<file path="config.mk">
export PLATFORM = ihp-sg13g2
export DESIGN_NAME = dram_arbiter
export DESIGN_NICKNAME = d
export VERILOG_FILES = /design/src/rtl/dram_arbiter.sv
export SDC_FILE = /design/constraint.sdc
export NUM_CORES = 1
export LEC_CHECK = 0
export BUFFER_PORTS_ARGS = -buffer_cell sg13g2_buf_2
export CORE_ASPECT_RATIO = 1.25
export CORE_MARGIN = 20
export CORE_UTILIZATION = 48
export CTS_CLUSTER_DIAMETER = 60
export CTS_CLUSTER_SIZE = 6
export DETAILED_ROUTE_END_ITERATION = 6
export PLACE_DENSITY_LB_ADDON = 0.3
export SLEW_MARGIN = 0
export SYNTH_ARGS = -nofsm -noshare
export SYNTH_HDL_FRONTEND = slang
export SYNTH_SLANG_ARGS = --single-unit
</file>
<file path="constraint.sdc">
create_clock -name CLK -period 1.4 [get_ports CLK]
set_clock_uncertainty 0.05 [all_clocks]
set_input_delay 0.14 -clock CLK [delete_from_list [all_inputs] [get_ports CLK]]
set_output_delay 0.14 -clock CLK [all_outputs]
set_load 0.1 [all_outputs]
</file>
<file path="src/rtl/dram_arbiter.sv">
// Two-core DRAM arbiter: serialises one transaction per 4 cycles (IDLE/ADDR/DATA/DONE),
// round-robin between simultaneous requesters, with saturating per-core access counters.
module dram_arbiter #(
    parameter int unsigned ADDR_W = 8,
    parameter int unsigned DATA_W = 8,
    parameter int unsigned CNT_W  = 16
) (
    input  logic              CLK,
    input  logic              rst,
    input  logic [3:0]        Mem_Ctrl0,
    input  logic [ADDR_W-1:0] DAddress0,
    input  logic [DATA_W-1:0] Ddout0,
    output logic [DATA_W-1:0] Ddin0,
    output logic              dacq0,
    input  logic [3:0]        Mem_Ctrl1,
    input  logic [ADDR_W-1:0] DAddress1,
    input  logic [DATA_W-1:0] Ddout1,
    output logic [DATA_W-1:0] Ddin1,
    output logic              dacq1,
    output logic [ADDR_W-1:0] DAddress,
    output logic [DATA_W-1:0] Ddout,
    output logic              wren,
    input  logic [DATA_W-1:0] Ddin,
    output logic              owner,
    output logic [CNT_W-1:0]  acc_cnt0,
    output logic [CNT_W-1:0]  acc_cnt1
);

    typedef enum logic [1:0] {StIdle, StAddr, StData, StDone} state_e;

    state_e            state_q;
    logic              owner_q;
    logic              wr_q;
    logic              wren_q;
    logic [ADDR_W-1:0] daddr_q;
    logic [DATA_W-1:0] ddout_q;
    logic [DATA_W-1:0] ddin0_q;
    logic [DATA_W-1:0] ddin1_q;
    logic              dacq0_q;
    logic              dacq1_q;
    logic [CNT_W-1:0]  cnt0_q;
    logic [CNT_W-1:0]  cnt1_q;

    logic              req0;
    logic              req1;
    logic              grant_valid;
    logic              grant_core;
    logic              grant_wr;
    logic [ADDR_W-1:0] grant_addr;
    logic [DATA_W-1:0] grant_data;
    logic              unused_ctrl;

    // Bits 3:2 of the control words carry no meaning for the DRAM path.
    assign unused_ctrl = ^{Mem_Ctrl0[3:2], Mem_Ctrl1[3:2]};

    always_comb begin
        req0        = Mem_Ctrl0[0] | Mem_Ctrl0[1];
        req1        = Mem_Ctrl1[0] | Mem_Ctrl1[1];
        grant_valid = req0 | req1;
        // On contention the core that was not served last wins.
        if (req0 && req1) begin
            grant_core = ~owner_q;
        end else begin
            grant_core = req1;
        end
        grant_wr   = grant_core ? Mem_Ctrl1[1] : Mem_Ctrl0[1];
        grant_addr = grant_core ? DAddress1 : DAddress0;
        grant_data = grant_core ? Ddout1 : Ddout0;
    end

    always_ff @(posedge CLK or negedge rst) begin
        if (!rst) begin
            state_q <= StIdle;
            owner_q <= 1'b1;
            wr_q    <= 1'b0;
            wren_q  <= 1'b0;
            daddr_q <= '0;
            ddout_q <= '0;
            ddin0_q <= '0;
            ddin1_q <= '0;
            dacq0_q <= 1'b0;
            dacq1_q <= 1'b0;
            cnt0_q  <= '0;
            cnt1_q  <= '0;
        end else begin
            case (state_q)
                StIdle: begin
                    if (grant_valid) begin
                        owner_q <= grant_core;
                        wr_q    <= grant_wr;
                        wren_q  <= grant_wr;
                        daddr_q <= grant_addr;
                        ddout_q <= grant_data;
                        state_q <= StAddr;
                    end
                end
                StAddr: begin
                    wren_q  <= 1'b0;
                    state_q <= StData;
                end
                StData: begin
                    daddr_q <= '0;
                    ddout_q <= '0;
                    // DRAM q is valid now, one cycle after the address was presented.
                    if (!wr_q) begin
                        if (owner_q) begin
                            ddin1_q <= Ddin;
                        end else begin
                            ddin0_q <= Ddin;
                        end
                    end
                    if (owner_q) begin
                        dacq1_q <= 1'b1;
                    end else begin
                        dacq0_q <= 1'b1;
                    end
                    state_q <= StDone;
                end
                StDone: begin
                    dacq0_q <= 1'b0;
                    dacq1_q <= 1'b0;
                    if (owner_q) begin
                        if (cnt1_q != {CNT_W{1'b1}}) begin
                            cnt1_q <= cnt1_q + CNT_W'(1);
                        end
                    end else begin
                        if (cnt0_q != {CNT_W{1'b1}}) begin
                            cnt0_q <= cnt0_q + CNT_W'(1);
                        end
                    end
                    state_q <= StIdle;
                end
                default: begin
                    state_q <= StIdle;
                end
            endcase
        end
    end

    assign DAddress = daddr_q;
    assign Ddout    = ddout_q;
    assign wren     = wren_q;
    assign Ddin0    = ddin0_q;
    assign Ddin1    = ddin1_q;
    assign dacq0    = dacq0_q;
    assign dacq1    = dacq1_q;
    assign owner    = owner_q;
    assign acc_cnt0 = cnt0_q;
    assign acc_cnt1 = cnt1_q;

endmodule

</file>
==> results of run 1 <==
[cell usage after synthesis]
master | instances | area, um2
a21o_1 | 18 | 228.6
a21oi_1 | 13 | 117.9
a21oi_2 | 1 | 14.52
a22oi_1 | 1 | 10.85
and2_1 | 24 | 217.7
and4_1 | 3 | 43.55
buf_1 | 5 | 36.29
buf_2 | 3 | 27.22
buf_4 | 1 | 14.52
dfrbpq_1 | 71 | 3478
inv_1 | 15 | 81.65
mux2_1 | 35 | 635.0
nand2_1 | 16 | 116.1
nand2b_1 | 1 | 9.072
nand3_1 | 8 | 72.58
nand3b_1 | 2 | 25.40
nand4_1 | 12 | 130.6
nor2_1 | 15 | 108.9
nor2b_1 | 2 | 18.14
nor3_1 | 10 | 90.72
nor3_2 | 1 | 16.33
nor4_1 | 6 | 65.32
nor4_2 | 2 | 43.55
o21ai_1 | 3 | 27.22
or2_1 | 1 | 9.072
or2_2 | 2 | 21.77
or3_1 | 2 | 25.40
or4_1 | 1 | 14.52
or4_2 | 1 | 16.33
xnor2_1 | 12 | 174.2
xor2_1 | 7 | 101.6
[cell type report]
| cell class | instances | area share [%] |
|---|---|---|
| Sequential cell | 71 | 44.91 |
| Multi-Input combinational cell | 199 | 30.11 |
| Timing Repair Buffer | 150 | 17.72 |
| Clock buffer | 23 | 5.567 |
| Inverter | 15 | 1.067 |
| Clock inverter | 9 | 0.6263 |
[critical path: stages (launching register included)]
cell and delay (ps):
dfrbpq_2 200, nand4_1 220, nor4_2 300, nand4_1 210
mux2_1 170
[where the power goes]
| group | switching, mW | total (mW) | internal, mW |
|---|---|---|---|
| sequential | 0.257 | 3.89 | 3.64 |
| clock | 0.572 | 1.50 | 0.927 |
| combinational | 2.63 | 3.54 | 0.912 |
[metal layers]
metal	track usage (%)	up-vias	routed length, um
Metal4	0	5	191
Metal1	-	1416	-
Metal5	0	-	55
Metal3	10.84	48	5071
Metal2	21.17	1180	7134
[state kept, by name, indices dropped and copies added, names as in the netlist]
name / count
DAddress: 8
Ddin0: 8
Ddin1: 8
Ddout: 8
acc_cnt0: 16
acc_cnt1: 16
dacq0: 1
dacq1: 1
owner: 1
state_q: 2
wr_q: 1
wren: 1
[worst max-delay path by stage]
stage                      startpoint           end  slack [ps]
after detailed placement   state_q[1]      Ddin0[5]         140
after floorplan           acc_cnt0[0]  acc_cnt0[13]         -10
after CTS                 acc_cnt0[7]  acc_cnt0[13]         140
after global routing      acc_cnt0[7]  acc_cnt0[13]          50
after global placement     state_q[1]      Ddin0[3]         150
final                     acc_cnt0[7]  acc_cnt0[13]         130
[cells by family (layout without fill, tap and decap cells)]
logic type / after synthesis / in the layout / synth area share (%)
buffers and inverters: 24 / 197 / 2.664
AOI/OAI and AO/OA: 36 / 36 / 6.660
DFF: 71 / 71 / 58.04
xor gates and xnor gates: 19 / 19 / 4.602
muxes: 35 / 35 / 10.60
and+or+nand+nor: 109 / 109 / 17.44
[per-stage QoR]
stage | cells | worst slack [ps] | hold WS, ps | total power [mW] | TNS [ps]
final | 467 | 129.4 | 33.62 | 8.935 | 0
after global routing | 467 | 50.16 | 18.70 | 9.257 | 0
after CTS | 466 | 137.8 | 6.750 | 8.997 | 0
after detailed placement | 426 | 141.6 | 224.7 | 7.468 | 0
after global placement | 426 | 154.7 | 222.6 | 7.413 | 0
after floorplan | 294 | -10.71 | 187.0 | 6.686 | -10.71
==> impl_metrics.py, run 1 <==
metrics = {
    "outcome": {
        "run_status": "finished, violations left",
        "violations": "max-fanout violations",
    },
    "routing": {
        "detail_route.wl_per_cell_um": 26.66,
        "drc": 0,
        "dr.first_iter.drc_count": 124,
        "drt-vias-per-instance": 5.672,
        "ant_nets": 0,
        "wl_um": 12450,
        "via_count": 2649,
        "drt-pass1-iter-count": 4,
    },
    "clocking": {
        "clk_latency_ps": 330,
        "holdBufCountCts": 8,
        "numCtsBuffers": 17,
        "clk_pin_slew_ps": 30,
        "cts_repair_resize_count": 0,
        "cts_setup_buffers": 0,
        "clock_tree_from_tritoncts": "done",
        "clockRootBuffer": "buf_4",
        "max-clock-path-buffers": 2,
        "numClockSinks": 71,
        "htree_levels": 4,
    },
    "yosys": {
        "synth_seq_area_share_pct": 58.04,
        "synthesis.area_per_instance_um2": 20.38,
        "synth.yosys.warnings": 1,
        "ys_ff_latch": 71,
        "yosysUniqueCellTypes": 31,
        "synth_area_um2": 5993,
        "synth_nets": 344,
        "syn_inst": 294,
    },
    "die": {
        "num_io_pins": 118,
        "tap_cells": 0,
        "core-area_um2": 12020,
        "rows": 32,
        "fp.dieH_um": 164.9,
        "die_w_um": 139.9,
        "initial_core_util_pct": 49.86,
        "dieArea_um2": 23080,
    },
    "layout": {
        "multi_input_area_um2": 2355,
        "filler_cell_count": 571,
        "design.final.nets": 504,
        "area.sequential_um2": 3513,
        "postLayoutCoreUtil_pct": 65.08,
        "mostFrequentLayoutCells": "buf_2 (119), dfrbpq_1 (52), mux2_1 (35), buf_1 (28), and2_1 (24)",
        "final_common_cell": "buf_2",
        "post-route-cell-area_um2": 7822,
        "area_growth_synth_to_finish_pct": 30.52,
        "insertedDiodeCount": 0,
        "drive_above_1_share_pct": 34.90,
    },
    "hold_path": {
        "min_from": "Mem_Ctrl1[1]",
        "worstHoldPathCells": 4,
        "worstHoldPathType": "primary input to flop",
        "timing.hold.worst_endpoint": "wren",
    },
    "placement": {
        "place.detailed.hpwl_um": 9663,
        "gp_congestion": 0.5610,
        "placement.io_buffers": 113,
        "dpl-instance-area_um2": 7190,
    },
    "power": {
        "max-vdd-ir-drop_mv": 12.22,
        "power_density_nw_per_um2": 1142,
        "leakage_nw": 321.1,
    },
    "grt": {
        "gr-usage-all-layers_pct": 7.643,
        "antenna_found_initial": 0,
        "global_route_wire_length_before_repair_um": 19060,
        "vias_in_the_first_global_route": 2754,
        "global_route.overflow_total": 0,
        "maximum_number_of_pins_on_one_net_before_global_route_repair": 17,
    },
    "sta": {
        "timing.fmax_mhz": 787.0,
        "tightest_slew_ps": 502.5,
        "slew_headroom_pct": 79.96,
        "fanout_violations": 1,
        "final_period_minus_worst_setup_slack_ps": 1271,
        "timing_max_transition_violations_final": 0,
        "finalHoldViolations": 0,
        "setup_viol_count_final": 0,
        "fin_crit_sh_pct": 90.76,
        "rsz0062_at_grt": "no",
    },
    "critical_path": {
        "critPathCaptureType": "flop",
        "worst_ep_required_time_ps": 1560,
        "critical_path_arrival_ps": 1430,
        "crit_fanout": 7,
        "worst_reg2reg_startpoint": "acc_cnt0[7]",
        "setup.reg_to_reg.worst_slack_ps": 130,
        "r2r_end": "acc_cnt0[13]",
        "start_kind": "flop",
        "path_class": "flop to flop",
        "r2r.worst_path.cells": 4,
    },
    "run": {
        "max_cap_violations": 0,
    },
}
No activity file was read; power rests on OpenSTA's default activity.
==> run 2: changes to the inputs <==
--- a/config.mk
+++ b/config.mk
@@ -8,10 +8,11 @@
 export BUFFER_PORTS_ARGS = -buffer_cell sg13g2_buf_2
 export CORE_ASPECT_RATIO = 1.25
 export CORE_MARGIN = 20
-export CORE_UTILIZATION = 48
+export CORE_UTILIZATION = 51
 export CTS_CLUSTER_DIAMETER = 60
 export CTS_CLUSTER_SIZE = 6
 export DETAILED_ROUTE_END_ITERATION = 6
+export GPL_TIMING_DRIVEN = 0
 export PLACE_DENSITY_LB_ADDON = 0.3
 export SLEW_MARGIN = 0
 export SYNTH_ARGS = -nofsm -noshare
==> run 2 against run 1 <==
Against the previous run:
- the flow still finishes with violations (max-fanout violations)
- non-clock buffer count grew 8
- register-to-register slack got worse by 60 ps
- sequential share of layout area shrank 0.40 points
- worst hold slack better by 12 ps
- clock-buffer cell count did not move
- final area rose by 0.90%
- worst setup slack worse by 62 ps
- critical path depth is 3 higher
- sequential cell count did not move
- final cell count rose by 1.7%
- routed wire length rose by 0.16%
==> impl_metrics.py, run 2 (synthesis results as in run 1) <==
metrics = {
    "critical_path": {
        "path_class": "flop to flop",
        "critical_path_arrival_ps": 1490,
        "critPathCaptureType": "flop",
        "worst_ep_required_time_ps": 1550,
        "start_kind": "flop",
        "crit_fanout": 8,
    },
    "sta": {
        "totalNegativeSetupSlack_ps": 0,
        "final_period_minus_worst_setup_slack_ps": 1333,
        "timing.fmax_mhz": 750.2,
        "final_critical_path_setup_slack_ps": 67.08,
        "slew_headroom_pct": 86.54,
        "fin_crit_sh_pct": 95.21,
        "finalHoldViolations": 0,
        "setup_viol_count_final": 0,
        "tightest_slew_ps": 337.6,
        "fin_worst_hold_slack_ps": 46.08,
        "fanout_violations": 1,
        "timing_max_transition_violations_final": 0,
    },
    "clocking": {
        "numCtsBuffers": 17,
        "clock_tree_from_tritoncts": "done",
        "numClockSinks": 71,
        "clk_pin_slew_ps": 30,
        "clockRootBuffer": "buf_4",
        "max-clock-path-buffers": 2,
        "clk_latency_ps": 330,
        "htree_levels": 4,
    },
    "grt": {
        "global_route_wire_length_before_repair_um": 19610,
        "global_route.overflow_total": 0,
        "gr-usage-all-layers_pct": 8.009,
        "maximum_number_of_pins_on_one_net_before_global_route_repair": 17,
        "antenna_found_initial": 0,
        "vias_in_the_first_global_route": 2844,
    },
    "die": {
        "fp.dieH_um": 161.2,
        "tap_cells": 0,
        "num_io_pins": 118,
        "core-area_um2": 11310,
        "die_w_um": 137.0,
        "initial_core_util_pct": 53.01,
        "rows": 31,
        "dieArea_um2": 22080,
    },
    "placement": {
        "gp_congestion": 0.5395,
        "post-place-ws_ps": -187.1,
        "place.detailed.hpwl_um": 9589,
        "placement.io_buffers": 113,
    },
    "outcome": {
        "violations": "max-fanout violations",
        "run_status": "finished, violations left",
    },
    "power": {
        "leakage_nw": 270.6,
        "max-vdd-ir-drop_mv": 14.34,
        "power_density_nw_per_um2": 1141,
        "fin_total_pwr_mw": 9.004,
    },
    "layout": {
        "final_common_cell": "buf_2",
        "design.final.nets": 512,
        "drive_above_1_share_pct": 35.58,
        "area_growth_synth_to_finish_pct": 31.70,
        "insertedDiodeCount": 0,
        "mostFrequentLayoutCells": "buf_2 (123), dfrbpq_1 (52), mux2_1 (35), buf_1 (32), and2_1 (24)",
        "postLayoutCoreUtil_pct": 69.81,
    },
    "routing": {
        "detail_route.wl_per_cell_um": 26.26,
        "via_count": 2712,
        "drt-vias-per-instance": 5.709,
        "ant_nets": 0,
        "drt-pass1-iter-count": 4,
        "wl_um": 12470,
        "drc": 0,
        "dr.first_iter.drc_count": 140,
    },
    "run": {
        "max_cap_violations": 0,
    },
    "hold_path": {
        "worstHoldPathType": "primary input to flop",
    },
}
[run 2: final timing paths]
check / startpoint / to / slack (ps) / depth (start not counted)
max: state_q[0] / acc_cnt1[8] / 70 / 7
min: Mem_Ctrl1[1] / wren / 50 / 4
max reg2reg: state_q[0] / acc_cnt1[8] / 70 / 7
min reg2reg: acc_cnt0[3] / acc_cnt0[3] / 230 / 1
max in group asynchronous: rst / acc_cnt0[2] / 460 / 5
min in group asynchronous: rst / acc_cnt0[3] / 250 / 3
[run 2: critical path, cell delays in order (launching register included)]
cell and delay, ps:
dfrbpq_1 180, buf_2 90, buf_1 170, nand3b_1 200, nor3_2 140, buf_2 130
nand4_1 130, xnor2_1 120
[run 2: report_power, final]
part	switching [mW]	internal, mW
sequential	0.244	3.63
combinational	2.67	0.958
clock	0.575	0.927
total	3.48	5.52
[run 2: per-stage QoR]
stage          std cells  area (um2)
5_1_grt              475        7893
3_5_place_dp         426        7192
3_3_place_gp         407        7054
2_1_floorplan        294        6029
4_1_cts              468        7833
6_report             475        7893
[run 2: routing by layer]
layer   up-vias  track usage (%)  share of wire, %  routed length [um]
Metal4        0                0              0.69                  86
Metal1     1435                -                 -                   -
Metal3       28            11.28                41                5065
Metal2     1249            22.26                59                7320
Metal5        -                0                 0                   0
[run 2: what timing repair did]
action | in CTS | in global routing
hold endpoints to repair | 16 | 0
hold buffers | 8 | 0
pin swaps | 2 | 3
gates resized for setup | 3 | 2
setup endpoints to repair | 13 | 20
cloned | 0 | 0
setup buffers | 2 | 7
[run 2: layout make-up]
cell class,count,area (um2)
Clock inverter,9,48.99
Buffer,9,78.02
Multi-Input combinational cell,199,2362
Inverter,15,83.46
Timing Repair Buffer,149,1372
Clock buffer,23,435.5
Fill cell,521,3413
Sequential cell,71,3513
==> run 3: changes to the inputs <==
--- a/config.mk
+++ b/config.mk
@@ -5,9 +5,8 @@
 export SDC_FILE = /design/constraint.sdc
 export NUM_CORES = 1
 export LEC_CHECK = 0
-export BUFFER_PORTS_ARGS = -buffer_cell sg13g2_buf_2
+export BUFFER_PORTS_ARGS = -buffer_cell sg13g2_buf_4
 export CORE_ASPECT_RATIO = 1.25
-export CORE_MARGIN = 20
 export CORE_UTILIZATION = 51
 export CTS_CLUSTER_DIAMETER = 60
 export CTS_CLUSTER_SIZE = 6
==> run 3 against run 2 <==
Against the previous run:
- the flow still finishes with violations (max-fanout violations)
- final cell count grew 0.21%
- sequential share of layout area is 3.3 points lower
- routed wire length fell by 2.0%
- largest cell class unchanged
- highest routed layer unchanged
==> impl_metrics.py, run 3 (synthesis results as in run 1) <==
metrics = {
    "layout": {
        "area_growth_synth_to_finish_pct": 42.23,
        "insertedDiodeCount": 0,
        "filler_cell_count": 462,
        "drive_above_1_share_pct": 35.29,
        "design.final.nets": 513,
        "final_common_cell": "buf_4",
        "mostFrequentLayoutCells": "buf_4 (117), dfrbpq_1 (52), mux2_1 (35), buf_1 (34), and2_1 (24)",
    },
    "grt": {
        "global_route_wire_length_before_repair_um": 19100,
        "gr-usage-all-layers_pct": 8.423,
        "vias_in_the_first_global_route": 2855,
        "global_route.overflow_total": 0,
        "antenna_found_initial": 0,
        "maximum_number_of_pins_on_one_net_before_global_route_repair": 17,
    },
    "power": {
        "cellInternalPower_mw": 5.813,
        "net-switching-power_mw": 3.489,
        "leakage_nw": 251.8,
        "max-vdd-ir-drop_mv": 21.47,
        "power_density_nw_per_um2": 1091,
        "clock_power_share_pct": 15.9,
        "pwr-share-seq_pct": 41.9,
        "p_comb_share_pct": 42.2,
        "fin_total_pwr_mw": 9.302,
        "sw_frac_of_total_pct": 37.50,
    },
    "critical_path": {
        "setup.reg_to_reg.worst_slack_ps": 80,
        "worst_reg2reg_startpoint": "state_q[0]",
        "number_of_buffer_and_inverter_instances_along_the_worst_setup_path": 4,
        "critical_path_arrival_ps": 1460,
        "path_class": "flop to flop",
        "crit_top_cell": "buf_2",
        "critPathCaptureType": "flop",
        "crit_chain": "buf_2 -> buf_1 -> nand3b_1 -> buf_4 -> nor3_2 -> buf_2 -> nand4_1 -> o21ai_1",
        "timing.critical_path.max_delay_family": "buffers and inverters",
        "start_kind": "flop",
        "r2r_end": "acc_cnt1[15]",
        "slowest_stage_cell_crit_path": "dfrbpq_1",
        "r2r.worst_path.cells": 8,
        "worst_ep_required_time_ps": 1550,
        "crit_fanout": 8,
        "cp_max_stage_delay_ps": 180,
    },
    "sta": {
        "finalHoldViolations": 0,
        "totalNegativeSetupSlack_ps": 0,
        "final_period_minus_worst_setup_slack_ps": 1318,
        "timing_max_transition_violations_final": 0,
        "fanout_violations": 1,
        "slew_headroom_pct": 84.93,
        "timing.fmax_mhz": 758.9,
        "setup_viol_count_final": 0,
        "tightest_slew_ps": 378.0,
        "fin_crit_sh_pct": 94.12,
    },
    "hold_path": {
        "timing.hold.worst_endpoint": "wr_q",
        "worstHoldPathCells": 4,
        "worstHoldPathType": "primary input to flop",
        "min_from": "Mem_Ctrl1[1]",
    },
    "routing": {
        "via_count": 2670,
        "drt-vias-per-instance": 5.609,
        "metal4_wirelength_um": 88,
        "ant_nets": 0,
        "metal3WireLength_um": 4895,
        "wl_um": 12220,
        "routedLengthmetal2_um": 7236,
        "detail_route.wl_per_cell_um": 25.67,
        "drt-pass1-iter-count": 4,
        "dr.first_iter.drc_count": 120,
        "drc": 0,
    },
    "outcome": {
        "run_status": "finished, violations left",
        "violations": "max-fanout violations",
    },
    "clocking": {
        "htree_levels": 4,
        "numCtsBuffers": 17,
        "clk_pin_slew_ps": 30,
        "clockRootBuffer": "buf_4",
        "numClockSinks": 71,
        "clk_latency_ps": 330,
        "max-clock-path-buffers": 2,
        "clock_tree_from_tritoncts": "done",
    },
    "placement": {
        "placement.io_buffers": 113,
        "gp_congestion": 0.5557,
        "place.detailed.hpwl_um": 9447,
    },
    "die": {
        "fp.dieH_um": 156.2,
        "die_w_um": 132.0,
        "rows": 31,
        "tap_cells": 0,
        "core-area_um2": 11310,
        "initial_core_util_pct": 53.01,
        "num_io_pins": 118,
        "dieArea_um2": 20610,
    },
    "run": {
        "max_cap_violations": 0,
    },
}
run 3: changes by cell type in the layout (fill, tap and decap cells not counted), sizes merged:
cell  previous run  this run
buf            173       174
run 3: worst max path at each step:
stage                  from            to  slack (ps)  cells after the start
2_1_floorplan   acc_cnt0[0]  acc_cnt0[13]         -10                      4
3_3_place_gp   Mem_Ctrl1[1]   DAddress[7]          50                      7
3_5_place_dp          owner      Ddout[1]        -210                      8
4_1_cts          state_q[0]  acc_cnt1[15]          30                      7
5_1_grt          state_q[0]      Ddout[3]          -4                      6
6_report         state_q[0]  acc_cnt1[15]          80                      8
run 3: timing repair:
item                                   in CTS  in global routing
setup endpoints to repair                  13                 19
resized for setup                           3                  1
hold buffers                                8                  0
pin swaps                                   2                  3
setup buffers                               4                  7
endpoints found under the hold margin      16                  0
run 3: power by group through the flow:
| stage | Clock [mW] | Sequential, mW | Combinational [mW] |
|---|---|---|---|
| 2_1_floorplan | 0 | 5.75 | 0.933 |
| 3_5_place_dp | 0 | 3.92 | 3.88 |
| 5_1_grt | 1.62 | 3.95 | 4.08 |
| 6_report | 1.48 | 3.90 | 3.92 |
| 4_1_cts | 1.51 | 3.90 | 3.91 |
| 3_3_place_gp | 0 | 3.90 | 3.80 |
run 3: tightest hold or removal path, cell delays in order:
cell and delay (ps):
buf_4 60, a21oi_1 60, nor3_1 60, a21o_1 80
run 3: final cells by class:
| type | count | area (um2) | area share (%) |
|---|---|---|---|
| clock buffer | 23 | 435.5 | 5.109 |
| timing repair buffer | 151 | 2010 | 23.58 |
| sequential | 71 | 3513 | 41.21 |
| buffer | 8 | 70.76 | 0.8301 |
| multi-input combinational | 199 | 2362 | 27.71 |
| inverter | 15 | 83.46 | 0.9791 |
| clock inverter | 9 | 48.99 | 0.5747 |
run 3: through the flow:
| step | hold WS (ps) | area (um2) | instances | setup WS, ps | utilization (%) |
|---|---|---|---|---|---|
| 3_5_place_dp | 227.2 | 7807 | 426 | -205.2 | 69.06 |
| 6_report | 48.26 | 8524 | 476 | 82.32 | 75.40 |
| 2_1_floorplan | 187.0 | 6029 | 294 | -10.71 | - |
| 5_1_grt | 35.34 | 8524 | 476 | -4.291 | 75.40 |
| 3_3_place_gp | 222.5 | 7669 | 407 | 51.10 | 67.84 |
| 4_1_cts | 15.06 | 8466 | 470 | 33.08 | 74.88 |
run 3: metal layers:
metal	global-route usage [%]	vias up	part of all wire, %
Metal3	11.89	31	40
Metal5	0	-	0
Metal1	-	1438	-
Metal4	0	0	0.72
Metal2	23.37	1201	59
